File: config.mk
export PLATFORM = asap7
export DESIGN_NAME = mmio_uart_responder
export DESIGN_NICKNAME = d
export VERILOG_FILES = /design/src/rtl/mmio_uart_responder.sv
export SDC_FILE = /design/constraint.sdc
export NUM_CORES = 1
export LEC_CHECK = 0
export ABC_CLOCK_PERIOD_IN_PS = 721
export BUFFER_PORTS_ARGS = -buffer_cell BUFx4_ASAP7_75t_R
export CAP_MARGIN = 20
export CORE_ASPECT_RATIO = 0.75
export CORE_MARGIN = 2.5
export CORE_UTILIZATION = 45
export CORNER = WC
export DETAILED_ROUTE_END_ITERATION = 10
export PLACE_DENSITY = 0.66
export SYNTH_ARGS = -nofsm -noshare
export SYNTH_HDL_FRONTEND = slang
export SYNTH_SLANG_ARGS = --single-unit
File: constraint.sdc
# times in ps, capacitances in fF
create_clock -name clk -period 721 [get_ports clk]
set_input_delay 144.2 -clock clk [delete_from_list [all_inputs] [get_ports clk]]
set_output_delay 144.2 -clock clk [all_outputs]
set_load 1 [all_outputs]
File: src/rtl/mmio_uart_responder.sv
// mmio_uart_responder
//   MMIO slave for the 0x8xxx_xxxx region. It returns registered load data
//   one cycle after the request, the same latency as dmem. It also holds a
//   one-byte TX slot, keeps an RX byte FIFO, and maintains the cycle and
//   retired-instruction counters.
//
// Ports
//   clk, rst        clock, synchronous active-high reset
//   req_valid/we    CPU access strobe and store flag (EX stage)
//   req_addr/wdata  byte address and store data (TX uses wdata[7:0])
//   inst_retire     one pulse per retired instruction
//   rdata/valid     registered load response, valid for one cycle
//   tx_data/valid   outgoing byte, handshaken with tx_ready
//   rx_data/valid   incoming byte, accepted when rx_ready is high
//
// Register offsets (req_addr[7:0])
//   0x00 ctrl  (load)   bit0 = TX slot free, bit1 = RX FIFO non-empty
//   0x04 rx    (load)   FIFO head, popping it; reads 0 when the FIFO is empty
//   0x08 tx    (store)  writes the TX byte
//   0x10 cycle (load)
//   0x14 instret (load)
//   0x18 clear (store)  zeroes both counters
module mmio_uart_responder #(
  parameter int RX_FIFO_DEPTH = 8
) (
  input  logic        clk,
  input  logic        rst,
  input  logic        req_valid,
  input  logic        req_we,
  input  logic [31:0] req_addr,
  input  logic [31:0] req_wdata,
  input  logic        inst_retire,
  output logic [31:0] rdata,
  output logic        rdata_valid,
  output logic [7:0]  tx_data,
  output logic        tx_valid,
  input  logic        tx_ready,
  input  logic [7:0]  rx_data,
  input  logic        rx_valid,
  output logic        rx_ready
);

  localparam int AW = $clog2(RX_FIFO_DEPTH);
  localparam logic [AW:0] FULL_COUNT = (AW+1)'(RX_FIFO_DEPTH);

  localparam logic [7:0] OFF_CTRL    = 8'h00;
  localparam logic [7:0] OFF_RX      = 8'h04;
  localparam logic [7:0] OFF_TX      = 8'h08;
  localparam logic [7:0] OFF_CYCLE   = 8'h10;
  localparam logic [7:0] OFF_INSTRET = 8'h14;
  localparam logic [7:0] OFF_CLEAR   = 8'h18;

  // State
  logic [7:0]    fifo_mem [RX_FIFO_DEPTH];
  logic [AW-1:0] rd_ptr_reg, wr_ptr_reg;
  logic [AW:0]   count_reg;
  logic [7:0]    tx_data_reg;
  logic          tx_valid_reg;
  logic [31:0]   cycle_reg, instret_reg;
  logic [31:0]   rdata_reg;
  logic          rdata_valid_reg;

  // Decode
  logic       hit, load_hit, store_hit;
  logic [7:0] offset;
  logic       fifo_nonempty, push, pop, tx_accept, clear;
  logic [31:0] read_value;

  // Only the top nibble and the low byte of the address are decoded.
  logic unused_bits;
  assign unused_bits = ^{req_addr[27:8], req_wdata[31:8]};

  assign hit       = req_valid && (req_addr[31:28] == 4'h8);
  assign load_hit  = hit && !req_we;
  assign store_hit = hit && req_we;
  assign offset    = req_addr[7:0];

  assign fifo_nonempty = (count_reg != '0);
  assign rx_ready      = (count_reg != FULL_COUNT);
  assign push          = rx_valid && rx_ready;
  assign pop           = load_hit && (offset == OFF_RX) && fifo_nonempty;

  // The slot can be refilled on the same edge the transmitter takes the old
  // byte, so back-to-back writes keep tx_valid high without a bubble.
  assign tx_accept = store_hit && (offset == OFF_TX) && (!tx_valid_reg || tx_ready);
  assign clear     = store_hit && (offset == OFF_CLEAR);

  // Read mux sees pre-edge state, so counters read before their increment
  // and ctrl reflects state before this edge's updates.
  always_comb begin
    read_value = '0;
    case (offset)
      OFF_CTRL:    read_value = {30'b0, fifo_nonempty, !tx_valid_reg};
      OFF_RX:      read_value = fifo_nonempty ? {24'b0, fifo_mem[rd_ptr_reg]} : 32'h0;
      OFF_CYCLE:   read_value = cycle_reg;
      OFF_INSTRET: read_value = instret_reg;
      default:     read_value = '0;
    endcase
  end

  // Load response; rdata holds its last value between responses.
  always_ff @(posedge clk) begin
    if (rst) begin
      rdata_reg       <= '0;
      rdata_valid_reg <= 1'b0;
    end else begin
      rdata_valid_reg <= load_hit;
      if (load_hit) begin
        rdata_reg <= read_value;
      end
    end
  end

  // RX FIFO storage (no reset: contents are meaningless once pointers clear)
  always_ff @(posedge clk) begin
    if (push) begin
      fifo_mem[wr_ptr_reg] <= rx_data;
    end
  end

  always_ff @(posedge clk) begin
    if (rst) begin
      rd_ptr_reg <= '0;
      wr_ptr_reg <= '0;
      count_reg  <= '0;
    end else begin
      if (push) wr_ptr_reg <= wr_ptr_reg + AW'(1);
      if (pop)  rd_ptr_reg <= rd_ptr_reg + AW'(1);
      case ({push, pop})
        2'b10:   count_reg <= count_reg + (AW+1)'(1);
        2'b01:   count_reg <= count_reg - (AW+1)'(1);
        default: count_reg <= count_reg;
      endcase
    end
  end

  // TX holding register
  always_ff @(posedge clk) begin
    if (rst) begin
      tx_data_reg  <= '0;
      tx_valid_reg <= 1'b0;
    end else if (tx_accept) begin
      tx_data_reg  <= req_wdata[7:0];
      tx_valid_reg <= 1'b1;
    end else if (tx_valid_reg && tx_ready) begin
      tx_valid_reg <= 1'b0;
    end
  end

  // Counters; a clear store wins over the same-edge increment.
  always_ff @(posedge clk) begin
    if (rst || clear) begin
      cycle_reg   <= '0;
      instret_reg <= '0;
    end else begin
      cycle_reg   <= cycle_reg + 32'd1;
      instret_reg <= instret_reg + {31'b0, inst_retire};
    end
  end

  assign rdata       = rdata_reg;
  assign rdata_valid = rdata_valid_reg;
  assign tx_data     = tx_data_reg;
  assign tx_valid    = tx_valid_reg;

endmodule

# --- Yosys cells after proc, flatten, opt, wreduce, memory -nomap -nowiden ---
# Memory sizes are Yosys's and may differ from the RTL's. A register that Yosys moved wholly into a read port is not among the register bits.
# Index checks and enable logic that the tools add are counted.
classes:
  addsub: 6
  eq_ne: 9
  mux: 9
  reduce_logical: 18
ops:
  columns: ["cell", "n"]
  rows:
  - ["32-bit one-hot mux with 4 select lines", 1]
  - ["32-bit by 1-bit adder with 32-bit output", 1]
  - ["32-bit by 1-bit adder with 32-bit output, second input constant", 1]
  - ["8-bit by 5-bit equality test with 1-bit output, second input constant", 3]
  - ["1-bit logical AND", 10]
  - ["8-bit by 3-bit equality test with 1-bit output, second input constant", 1]
  - ["8-bit by 4-bit equality test with 1-bit output, second input constant", 1]
  - ["8-bit zero test", 1]
  - ["8-bit two-way mux", 1]
  - ["4-bit one-hot mux with 2 select lines", 1]
  - ["3-bit by 1-bit adder with 3-bit output, second input constant", 2]
  - ["3-bit two-way mux", 2]
  - ["4-bit by 1-bit adder with 4-bit output, second input constant", 1]
  - ["4-bit equality test, second input constant", 1]
  - ["1-bit two-way mux", 4]
  - ["4-bit != test, second input constant", 1]
  - ["2-bit nonzero test", 2]
  - ["4-bit nonzero test", 1]
  - ["4-bit by 1-bit subtractor with 4-bit output, second input constant", 1]
  - ["2-bit by 1-bit equality test with 1-bit output, second input constant", 1]
  - ["2-bit equality test, second input constant", 1]
  - ["1-bit zero test", 2]
  - ["1-bit logical OR", 2]
totals:
  register_bits: 116
  mem_bits_rw: 64
  in_bits: 79
  wordCells: 52
  mem_count: 1
memory_table:
  columns: ["memory", "words", "width", "read_ports", "rd_clocked_by_memory_dff", "write_ports", "line", "text"]
  rows:
  - ["fifo_mem", 8, 8, 1, 1, 1, "54", "logic [7:0] fifo_mem [RX_FIFO_DEPTH];"]

# --- Longest topological paths before layout ---
# Gate-level depths: netlist of the first run.
depth:
  ltp_word: 7
  ltp_mapped: 11
  depth_no_buf: 10

# --- Worst setup path before layout of the first run ---
# OpenSTA, ideal clock, no wires.
synth_timing:
  path_kind: "input -> register"
  from: "input port req_addr[5]"
  to: "register count_reg[1]"
  setup_time_ps: 8.5
  arrival_ps: 586.1
  t_required_ps: 712.5
  slack_ps: 126.4
  stages: 10
  cell_sequence: "OR4x1 -> OR4x1 -> BUFx2 -> OR3x1 -> INVx1 -> FAx1 -> INVx1 -> AO21x1 -> OA211x2 -> BUFx2"
synth_between:
  elab_chain_cells: 5
synth_rtl:
  columns: ["element", "line", "text"]
  rows:
  - ["start: declaration", "30", "input logic [31:0] req_addr,"]
  - ["8-bit by 3-bit equality test with 1-bit output *", "81", "assign pop = load_hit && (offset == OFF_RX) && fifo_nonempty;"]
  - ["1-bit logical AND * (2 in a row)", "81", null]
  - ["2-bit by 1-bit equality test with 1-bit output or 2-bit equality test (tied branches)", "129", "case ({push, pop})"]
  - ["4-bit one-hot mux with 2 select lines or 2-bit nonzero test (tied branches)", null, null]
  - ["end signal: assignment", "130", "2'b10: count_reg <= count_reg + (AW+1)'(1);"]
  - ["end signal: assignment", "131", "2'b01: count_reg <= count_reg - (AW+1)'(1);"]
  - ["end signal: assignment", "132", "default: count_reg <= count_reg;"]
  - ["end: declaration", "56", "logic [AW:0] count_reg;"]
# Mark *: on every way between the ends. The rest lies on a longest branch, timed or not.
# A chain may end at the register's enable or synchronous reset.

# --- Worst setup path in the final report of the first run ---
layout_timing:
  from: "register count_reg[0]"
  to: "register count_reg[2]"
layout_between:
  elab_chain_cells: 4
layout_rtl:
  columns: ["element", "line"]
  rows:
  - ["4-bit != test or 4-bit nonzero test (tied branches)", "79, 78"]
  - ["1-bit logical AND (on tied branches)", "80, 81"]
  - ["2-bit by 1-bit equality test with 1-bit output or 2-bit equality test (tied branches)", "129"]
  - ["4-bit one-hot mux with 2 select lines or 2-bit nonzero test (tied branches)", null]
# Parallel ways exist; a longest one is shown, timed or not.

==> out/qor_table.md, run 1 <==
| Parameter | Reported |
|:---|:---|
| DRT Wirelength | 2438 um |
| Top post-synthesis cells by area | DFFHQNx1 40%, NAND2x1 9.3%, OA211x2 9.1% |
| Floorplan row count | 54 |
| Weighted congestion reported at the end of routability-driven placement | 0.5469 |
| Most repeated cell in the gate-level netlist after synthesis | DFFHQNx1 |
| Buffer levels on the longest clock path | 2 |
| Global routing usage summed across all routing layers | 5.911% |
| Worst hold start | rst |
| Post-synthesis sequential area ratio | 40.44% |
| DPL Wire Length | 1702 um |
| N_diodes | 0 |
| Startpoint of the worst register-to-register path | count_reg[0] |
| Worst hold-check path type | in2reg |
| Proportion of netlist area held by the largest area contributor | 40.44% |
| Most flops, register | fifo_mem |
| Clock share of power | 35.2% |
| Max FFs per register | 64 |
| Total global routing overflow | 0 |
| Worst reg-to-reg setup slack | 179 ps |
| Highest achievable clock rate | 1844 MHz |
| Inserted Clock Buffers | 17 |
| Clock transition at the register clock pins on the worst setup and hold paths after CTS | 25 ps |
| Count of routing violations after the opening detailed-route iteration | 212 |
| Result of the run | finished, final reports clean |
| Library cells used by synthesis | 29 |
| Fin Setup TNS | 0 ps |
| Cts repair resizes | 0 |
| Signed area change from the synthesized netlist to the final layout | 6.674% |
| Total count of hold-check failures in the final report | 0 |
| Internal power consumption | 435.3 uW |
| Sequential fraction of design power | 51.5% |
| DR vias | 8,674 |
| Count of input and output buffers | 77 |
| Wire length of the first global-routing pass | 3808 um |
| Total power of the final layout | 567.0 uW |
| Synthesis Warnings | 1 |
| Remaining max-slew budget at the tightest pin | 15.86% |
| Vertical extent of the die | 19.83 um |
| Total setup violations reported at the end of the flow | 0 |
| Critical path startpoint | count_reg[0] |
| Crit Reg-Reg Endpoint | count_reg[2] |
| Number of sinks handled by clock tree synthesis | 183 |
| Most frequent cell on the critical path | INVx1 |
| Register area | 53.39 um^2 |
| Count of cell instances traversed by the critical path | 10 |
| Kind of critical path | reg2reg |
| Final antenna-violating net count | 0 |
| Boundary pin count | 122 |
| Flip-flop cell with the highest count after synthesis | DFFHQNx1 |
| Synth async-reset ratio | 0% |
| Vias in the first global route | 7,377 |
| Maximum fanout along the worst path | 8 |
| Number of setup buffers added after CTS | 0 |
| Switching power as a share of total power | 22.89% |
| Crit path required time | 825 ps |
| Cell count after synthesis | 1,063 |
| Post-Syn Nets | 1,143 |
| Critical path capture point | count_reg[2] |
| Setup skew after layout | 8.769 ps |
| Cell type with the largest total area after synthesis | DFFHQNx1 |
| Core ar. | 287.4 um^2 |
| Number of hold-repair buffers added at the cts stage | 0 |
| Die area | 491.2 um^2 |
| Time the final worst path needs with I/O delays and setup | 542.2 ps |
| Worst Hold Margin | 50.32 ps |
| Synth Area per Inst | 0.1241 um^2 |
| Max capacitance violation total | 0 |
| Cell leakage power | 1893 nW |
| Cell Area, Synth | 131.9 um^2 |
| Drc violations | 0 |
| Root Driver | BUFx4 |
| Maximum number of pins on one net before global-route repair | 74 |
| Number of storage elements in the synthesis netlist | 183 |
| Share of cells above drive strength 1 | 30.74% |
| TritonCTS clock tree | done |
| Crit start category | flop |
| Multi-input gate area | 64.68 um^2 |
| WL per Instance | 2.075 um |
| Slew at the pin with the worst max-slew slack | 269.3 ps |
| Highest ir drop seen on vdd | 1333 uV |
| X dimension of the die | 24.77 um |
| Number of max-slew violations in the final report | 0 |
| Cell with the biggest individual delay on the critical path | DFFHQNx1 |
| Logic pwr share | 13.3% |
| Worst-skew pair later-pin latency | 127 ps |
| Number of nets at the end of the flow | 1,135 |
| H-tree depth reported by CTS | 4 |
| Vias/cell | 7.382 |
| CP bufs+invs | 2 |
| Critical Path End Type | flop |
| Fillers | 1,501 |
| Final clock period utilization by the worst path | 75.20% |
| Chain of cells forming the critical path | NAND3x1, OA21x2, OR3x1, INVx1, FAx1, INVx1, OA211x2, OAI21x1, AND4x1, OR2x2 |
| P per Cell Area | 4029 nW/um^2 |
| Commonest cells in the netlist | 183 x DFFHQNx1, 141 x NAND2x1, 122 x INVx1 |
| Critical path's top delay family | simple AND/OR/NAND/NOR gates |
| First-pass iteration count of the detailed router | 4 |
| Total net switching power | 129.8 uW |
| CP max stage delay | 100 ps |
| Unrepaired setup endpoints after global routing | no |
| Effective utilization at floorplan | 45.92% |
| Depth of the worst register-to-register path | 10 |
| Arrival time at the worst endpoint | 647 ps |
==> layer usage <==
metal / global-route usage [%] / up-vias / wire length, um
M7: 0 / - / 0
M6: 0 / 0 / 0
M5: 1.426 / 0 / 58
M4: 1.582 / 54 / 179
M3: 9.908 / 386 / 1001
M2: 16.02 / 4716 / 1199
M1: - / 3518 / -
==> cell usage in the layout, fill, tap and decap left out, drive strengths merged <==
| master | count |
|---|---|
| OR4 | 36 |
| XOR2 | 11 |
| AOI211 | 2 |
| AO32 | 7 |
| OA21 | 32 |
| DFFHQN | 183 |
| BUF | 116 |
| AO21 | 50 |
| OR5 | 7 |
| AOI21 | 4 |
| OA31 | 1 |
| OAI21 | 33 |
| FA | 1 |
| OA211 | 103 |
| AND3 | 45 |
| AND2 | 20 |
| NAND3 | 1 |
| NOR2 | 47 |
| INV | 125 |
| NOR3 | 6 |
| NAND2 | 141 |
| OR2 | 26 |
| AND4 | 9 |
| AO31 | 4 |
| OR3 | 51 |
| XNOR2 | 6 |
==> stage by stage <==
stage | utilization [%] | area [um^2] | setup WS (ps) | std cells
6_report | 48.98 | 140.8 | 178.8 | 1175
5_1_grt | 48.98 | 140.8 | 151.1 | 1175
4_1_cts | 48.98 | 140.8 | 179.6 | 1175
3_5_place_dp | 47.09 | 135.3 | 113.6 | 1144
3_3_place_gp | 47.09 | 135.3 | 115.8 | 1144
2_1_floorplan | - | 131.9 | 126.4 | 1063
==> worst min-delay path by stage <==
| stage | cells past startpoint | end | slack [ps] |
|---|---|---|---|
| 2_1_floorplan | 2 | rdata[30] | 95 |
| 3_3_place_gp | 2 | fifo_mem[3][2] | 98 |
| 3_5_place_dp | 2 | fifo_mem[3][4] | 97 |
| 4_1_cts | 2 | tx_valid | 46 |
| 5_1_grt | 2 | rdata_valid | 42 |
| 6_report | 2 | rdata_valid | 50 |
==> power groups by stage <==
stage | combinational, mW | clock, mW | sequential, mW
after CTS | 0.0755 | 0.203 | 0.292
after global routing | 0.0792 | 0.209 | 0.293
after floorplan | 0.0660 | 0 | 0.299
final | 0.0752 | 0.200 | 0.292
after global placement | 0.0746 | 0 | 0.300
after detailed placement | 0.0750 | 0 | 0.300
==> cell families (layout without fill, tap and decap cells) <==
| family | count (synthesis) | after routing | share of synthesized area (%) |
|---|---|---|---|
| compound gates | 236 | 236 | 19.92 |
| xor+xnor | 17 | 17 | 2.066 |
| fa+ha+maj | 1 | 1 | 0.1547 |
| buf+inv | 237 | 241 | 10.54 |
| flops | 183 | 183 | 40.44 |
| simple gates | 389 | 389 | 26.87 |
==> final cells by class <==
| class | count | share of cell area [%] |
|---|---|---|
| well taps | 108 | 2.237 |
| inverters | 122 | 3.802 |
| clock inverters | 3 | 0.1968 |
| flip-flops and latches | 183 | 37.93 |
| multi-input cells | 643 | 45.95 |
| repair buffers | 88 | 6.225 |
| clock buffers | 28 | 3.657 |
Note: power is estimated with default switching activity, not from simulation.
==> inputs of run 2 (changes only) <==
--- a/config.mk
+++ b/config.mk
@@ -5,7 +5,7 @@
 export SDC_FILE = /design/constraint.sdc
 export NUM_CORES = 1
 export LEC_CHECK = 0
-export ABC_CLOCK_PERIOD_IN_PS = 721
+export ABC_CLOCK_PERIOD_IN_PS = 530
 export BUFFER_PORTS_ARGS = -buffer_cell BUFx4_ASAP7_75t_R
 export CAP_MARGIN = 20
 export CORE_ASPECT_RATIO = 0.75
==> constraint.sdc (replaced) <==
# times in ps, capacitances in fF
create_clock -name clk -period 530 [get_ports clk]
set_input_delay 106 -clock clk [delete_from_list [all_inputs] [get_ports clk]]
set_output_delay 106 -clock clk [all_outputs]
set_load 1 [all_outputs]
==> run 2 against run 1 <==
Non-clock buffer count up 43. Critical path depth down 4. Register-to-register slack worse by 130 ps. Critical path type unchanged. Critical endpoint is now cycle_reg[16]. Largest cell class unchanged. Largest power group unchanged.
==> out/qor_table.md, run 2 (synthesis results as in run 1) <==
| Parameter | Reported |
|:---|:---|
| Drc violations | 0 |
| Max FFs per register | 64 |
| Maximum fanout along the worst path | 12 |
| Worst Hold Margin | 14.01 ps |
| Post-route setup slack | 47.05 ps |
| Critical Path End Type | flop |
| TritonCTS clock tree | done |
| Highest-count cells in the layout ignoring fill and taps | 182 x DFFHQNx1, 141 x NAND2x1, 121 x INVx1 |
| DR vias | 8,758 |
| Vias in the first global route | 7,606 |
| Post-route non-filler standard cell count | 1,219 |
| Number of max-slew violations in the final report | 0 |
| Number of nets at the end of the flow | 1,178 |
| Floorplan row count | 54 |
| Weighted congestion reported at the end of routability-driven placement | 0.5437 |
| Depth of the worst register-to-register path | 6 |
| Most flops, register | fifo_mem |
| Crit start category | flop |
| First-pass iteration count of the detailed router | 4 |
| Total global routing overflow | 0 |
| Kind of critical path | reg2reg |
| Remaining max-slew budget at the tightest pin | 37.43% |
| DRT Wirelength | 2446 um |
| Worst slack, placed | -20.65 ps |
| Arrival time at the worst endpoint | 588 ps |
| Die area | 491.2 um^2 |
| Setup skew after layout | 8.910 ps |
| X dimension of the die | 24.77 um |
| Number of sinks handled by clock tree synthesis | 183 |
| Worst-skew pair later-pin latency | 127 ps |
| Core ar. | 287.4 um^2 |
| Register area | 53.39 um^2 |
| Max capacitance violation total | 0 |
| Critical path capture point | cycle_reg[16] |
| Cells after DPL | 1,187 |
| Critical path startpoint | cycle_reg[5] |
| Cts repair resizes | 0 |
| Buffer levels on the longest clock path | 2 |
| P per Cell Area | 5388 nW/um^2 |
| N_diodes | 0 |
| Global routing usage summed across all routing layers | 5.929% |
| Total setup violations reported at the end of the flow | 0 |
| Count of routing violations after the opening detailed-route iteration | 213 |
| Boundary pin count | 122 |
| Final antenna-violating net count | 0 |
| Slew at the pin with the worst max-slew slack | 200.2 ps |
| Maximum number of pins on one net before global-route repair | 53 |
| Root Driver | BUFx4 |
| Clock transition at the register clock pins on the worst setup and hold paths after CTS | 26 ps |
| Total count of hold-check failures in the final report | 0 |
| Unrepaired setup endpoints after global routing | no |
| Final clock period utilization by the worst path | 91.12% |
| Total power of the final layout | 781.3 uW |
| Worst reg-to-reg setup slack | 47 ps |
| Crit Reg-Reg Endpoint | cycle_reg[16] |
| DPL Wire Length | 1780 um |
| Number of setup buffers added after CTS | 0 |
| Time the final worst path needs with I/O delays and setup | 483.0 ps |
| Number of hold-repair buffers added at the cts stage | 0 |
| Result of the run | finished, final reports clean |
| Wire length of the first global-routing pass | 3839 um |
| Crit path required time | 635 ps |
| WL per Instance | 2.007 um |
| Count of input and output buffers | 77 |
| Cell leakage power | 1970 nW |
| Multi-input gate area | 64.68 um^2 |
| Startpoint of the worst register-to-register path | cycle_reg[5] |
| Vertical extent of the die | 19.83 um |
| Signed area change from the synthesized netlist to the final layout | 9.901% |
| Fillers | 1,472 |
| Worst hold-check path type | in2reg |
| Share of cells above drive strength 1 | 33.48% |
| Highest achievable clock rate | 2071 MHz |
| H-tree depth reported by CTS | 4 |
| Inserted Clock Buffers | 17 |
| Effective utilization at floorplan | 45.92% |
| Highest ir drop seen on vdd | 2494 uV |
| Vias/cell | 7.185 |
| Leading cell type in the layout, fill and taps excluded | DFFHQNx1 |
-- run 2: changes by cell type in the layout (fill, tap and decap cells not counted), moves of 2 or more --
cell / previous run / this run
BUFx3: 2 / 10
BUFx2: 12 / 41
CKINVDCx5p33: 0 / 2
BUFx10: 20 / 17
BUFx5: 0 / 2
INVx3: 1 / 3
-- run 2: report_power, final --
group | switching, mW | internal [mW]
Sequential | 0.0224 | 0.374
Clock | 0.126 | 0.155
Combinational | 0.0398 | 0.0633
-- run 2: worst min-delay path by stage --
| stage | cells after the start | from | to | slack, ps |
|---|---|---|---|---|
| 6_report | 2 | rst | rdata_valid | 14 |
| 5_1_grt | 2 | rst | rdata_valid | 6 |
| 4_1_cts | 2 | rst | rdata_valid | 10 |
| 3_5_place_dp | 2 | fifo_mem[3][4] | fifo_mem[3][4] | 97 |
| 3_3_place_gp | 2 | fifo_mem[7][7] | fifo_mem[7][7] | 98 |
| 2_1_floorplan | 2 | rdata[30] | rdata[30] | 95 |
-- run 2: area by class of cell --
type,instances,area share (%)
multi-input cells,643,44.60
flip-flops and latches,183,36.82
repair buffers,131,8.395
inverters,122,3.690
clock buffers,23,3.278
well taps,108,2.172
clock inverters,9,1.046
-- run 2: worst max-delay path, stage by stage (launching register included) --
cell      delay [ps]
DFFHQNx1         101
OR4x1             76
OR4x1             85
BUFx3             57
OR3x1             63
XNOR2x2           49
AND2x2            28
-- run 2: per-layer routing --
layer / GRT usage [%] / routed length (um) / share of wire, % / vias up
M3: 9.817 / 1000 / 41 / 372
M4: 1.598 / 178 / 7.3 / 48
M6: 0 / 0 / 0 / 0
M2: 16.32 / 1219 / 50 / 4733
M5: 1.295 / 47 / 1.9 / 0
M7: 0 / 0 / 0 / -
M1: - / - / - / 3605
-- run 2: through the flow --
step | util, % | area, um^2 | TNS, ps
detailed placement | 48.28 | 138.7 | -289.3
floorplan | - | 132.0 | -34.28
global route | 50.46 | 145.0 | 0
global placement | 48.28 | 138.7 | -250.7
CTS | 50.46 | 145.0 | 0
finish | 50.46 | 145.0 | 0
==> inputs of run 3 (changes only) <==
--- a/config.mk
+++ b/config.mk
@@ -8,12 +8,15 @@
 export ABC_CLOCK_PERIOD_IN_PS = 530
 export BUFFER_PORTS_ARGS = -buffer_cell BUFx4_ASAP7_75t_R
 export CAP_MARGIN = 20
+export CELL_PAD_IN_SITES_DETAIL_PLACEMENT = 1
+export CELL_PAD_IN_SITES_GLOBAL_PLACEMENT = 1
 export CORE_ASPECT_RATIO = 0.75
 export CORE_MARGIN = 2.5
 export CORE_UTILIZATION = 45
 export CORNER = WC
 export DETAILED_ROUTE_END_ITERATION = 10
-export PLACE_DENSITY = 0.66
+export MAX_ROUTING_LAYER = M5
+export PLACE_DENSITY_LB_ADDON = 0.1
 export SYNTH_ARGS = -nofsm -noshare
 export SYNTH_HDL_FRONTEND = slang
 export SYNTH_SLANG_ARGS = --single-unit
==> run 3 against run 2 <==
Final area is essentially flat. Critical path depth decreased by 2. Register-to-register slack improved by 5 ps. Clock skew down 0.94 ps. Fmax fell by 0.52%.
==> out/qor_table.md, run 3 (synthesis results as in run 1) <==
| Parameter | Reported |
|:---|:---|
| Result of the run | finished, final reports clean |
| Wire length the detailed router placed on M2 | 1412 um |
| Total setup violations reported at the end of the flow | 0 |
| Crit start category | flop |
| Amount of wire on M4 after detailed routing | 155 um |
| Post-place instance area | 138.8 um^2 |
| Leading cell type in the layout, fill and taps excluded | DFFHQNx1 |
| Depth of the worst register-to-register path | 6 |
| Clock transition at the register clock pins on the worst setup and hold paths after CTS | 26 ps |
| Drc violations | 0 |
| Worst reg-to-reg setup slack | 52 ps |
| First-pass iteration count of the detailed router | 3 |
| Inserted Clock Buffers | 17 |
| Global routing usage summed across all routing layers | 8.597% |
| Time the final worst path needs with I/O delays and setup | 485.5 ps |
| Effective utilization at floorplan | 45.92% |
| Total count of hold-check failures in the final report | 0 |
| Signed area change from the synthesized netlist to the final layout | 9.923% |
| Root Driver | BUFx4 |
| Total global routing overflow | 0 |
| DPL Wire Length | 1914 um |
| Boundary pin count | 122 |
| Buffer levels on the longest clock path | 2 |
| Vias in the first global route | 7,981 |
| Setup skew after layout | 7.975 ps |
| Core ar. | 287.4 um^2 |
| Floorplan row count | 54 |
| Final antenna-violating net count | 0 |
| Highest ir drop seen on vdd | 1811 uV |
| Weighted congestion reported at the end of routability-driven placement | 0.5856 |
| Number of nets at the end of the flow | 1,175 |
| Cts repair resizes | 0 |
| Share of cells above drive strength 1 | 33.30% |
| Highest achievable clock rate | 2060 MHz |
| Max capacitance violation total | 0 |
| DR vias | 8,846 |
| Slew at the pin with the worst max-slew slack | 203.6 ps |
| Maximum number of pins on one net before global-route repair | 61 |
| Cells after DPL | 1,184 |
| Number of max-slew violations in the final report | 0 |
| Fin Setup TNS | 0 ps |
| Post-route non-filler standard cell count | 1,216 |
| Max FFs per register | 64 |
| Hold Path Stages | 2 |
| Crit path required time | 424 ps |
| Wire length of the first global-routing pass | 4183 um |
| Remaining max-slew budget at the tightest pin | 36.37% |
| Cell leakage power | 1983 nW |
| X dimension of the die | 24.77 um |
| Unrepaired setup endpoints after global routing | no |
| Worst hold-check path type | in2reg |
| Highest-count cells in the layout ignoring fill and taps | 182 x DFFHQNx1, 141 x NAND2x1, 121 x INVx1 |
| Maximum fanout along the worst path | 6 |
| P per Cell Area | 5438 nW/um^2 |
| M3 layer wire length in the routed design | 1080 um |
| Final clock period utilization by the worst path | 91.60% |
| Die area | 491.2 um^2 |
| WL per Instance | 2.221 um |
| Arrival time at the worst endpoint | 380 ps |
| Cell area after layout | 145.0 um^2 |
| Post-layout util | 50.47% |
| Number of sinks handled by clock tree synthesis | 183 |
| Worst Hold Margin | 12.41 ps |
| N_diodes | 0 |
| Count of routing violations after the opening detailed-route iteration | 197 |
| DRT Wirelength | 2701 um |
| Number of setup buffers added after CTS | 0 |
| Kind of critical path | reg2out |
| Vertical extent of the die | 19.83 um |
| Number of hold-repair buffers added at the cts stage | 0 |
| Count of input and output buffers | 77 |
| Vias/cell | 7.275 |
| Most flops, register | fifo_mem |
| TritonCTS clock tree | done |
| H-tree depth reported by CTS | 4 |
| Critical Path End Type | output pin |
| Worst-skew pair later-pin latency | 128 ps |
-- run 3: cell count changes in the layout (fill, tap and decap cells not counted), moves of 2 or more --
cell and delta:
BUFx2 -3, BUFx3 -5, BUFx6f +6, INVx3 +2
-- run 3: cell type report --
type,count,area [um^2]
clock buffer,22,4.870
timing repair buffer,128,12.28
multi-input combinational,643,64.68
fill,1913,142.3
clock inverter,10,1.327
inverter,122,5.351
tap,108,3.149
sequential,183,53.39
-- run 3: where the power goes --
part           switching, mW  internal (mW)  leakage, nW  total, mW
Clock                  0.127          0.161          117      0.288
Sequential            0.0225          0.374          508      0.396
Combinational         0.0402         0.0631         1360      0.105
-- run 3: final timing paths --
path,to,start
worst max register to register,cycle_reg[16],cycle_reg[5]
worst min-delay path,tx_valid,rst
worst max-delay path,rx_ready,count_reg[2]
worst min register to register,fifo_mem[3][0],fifo_mem[3][0]
-- run 3: through the flow --
step           total power [mW]  setup WS (ps)
4_1_cts                  0.7930          37.96
6_report                 0.7887          44.50
5_1_grt                  0.8098          22.66
3_3_place_gp             0.5119         -4.000
3_5_place_dp             0.5126         -6.487
2_1_floorplan            0.4955         -19.02
-- run 3: per-layer routing --
layer	track usage (%)	up-vias	share of wire, %
M1	-	3599	-
M2	18.33	4896	52
M3	10.80	291	40
M4	1.864	60	5.7
M5	1.344	0	1.9
M6	-	0	0
M7	-	-	0
-- run 3: critical path: stages (launching register included) --
cell      delay (ps)
DFFHQNx1          96
NAND3x1           41
BUFx2             48
OR2x2             34
BUFx4             33
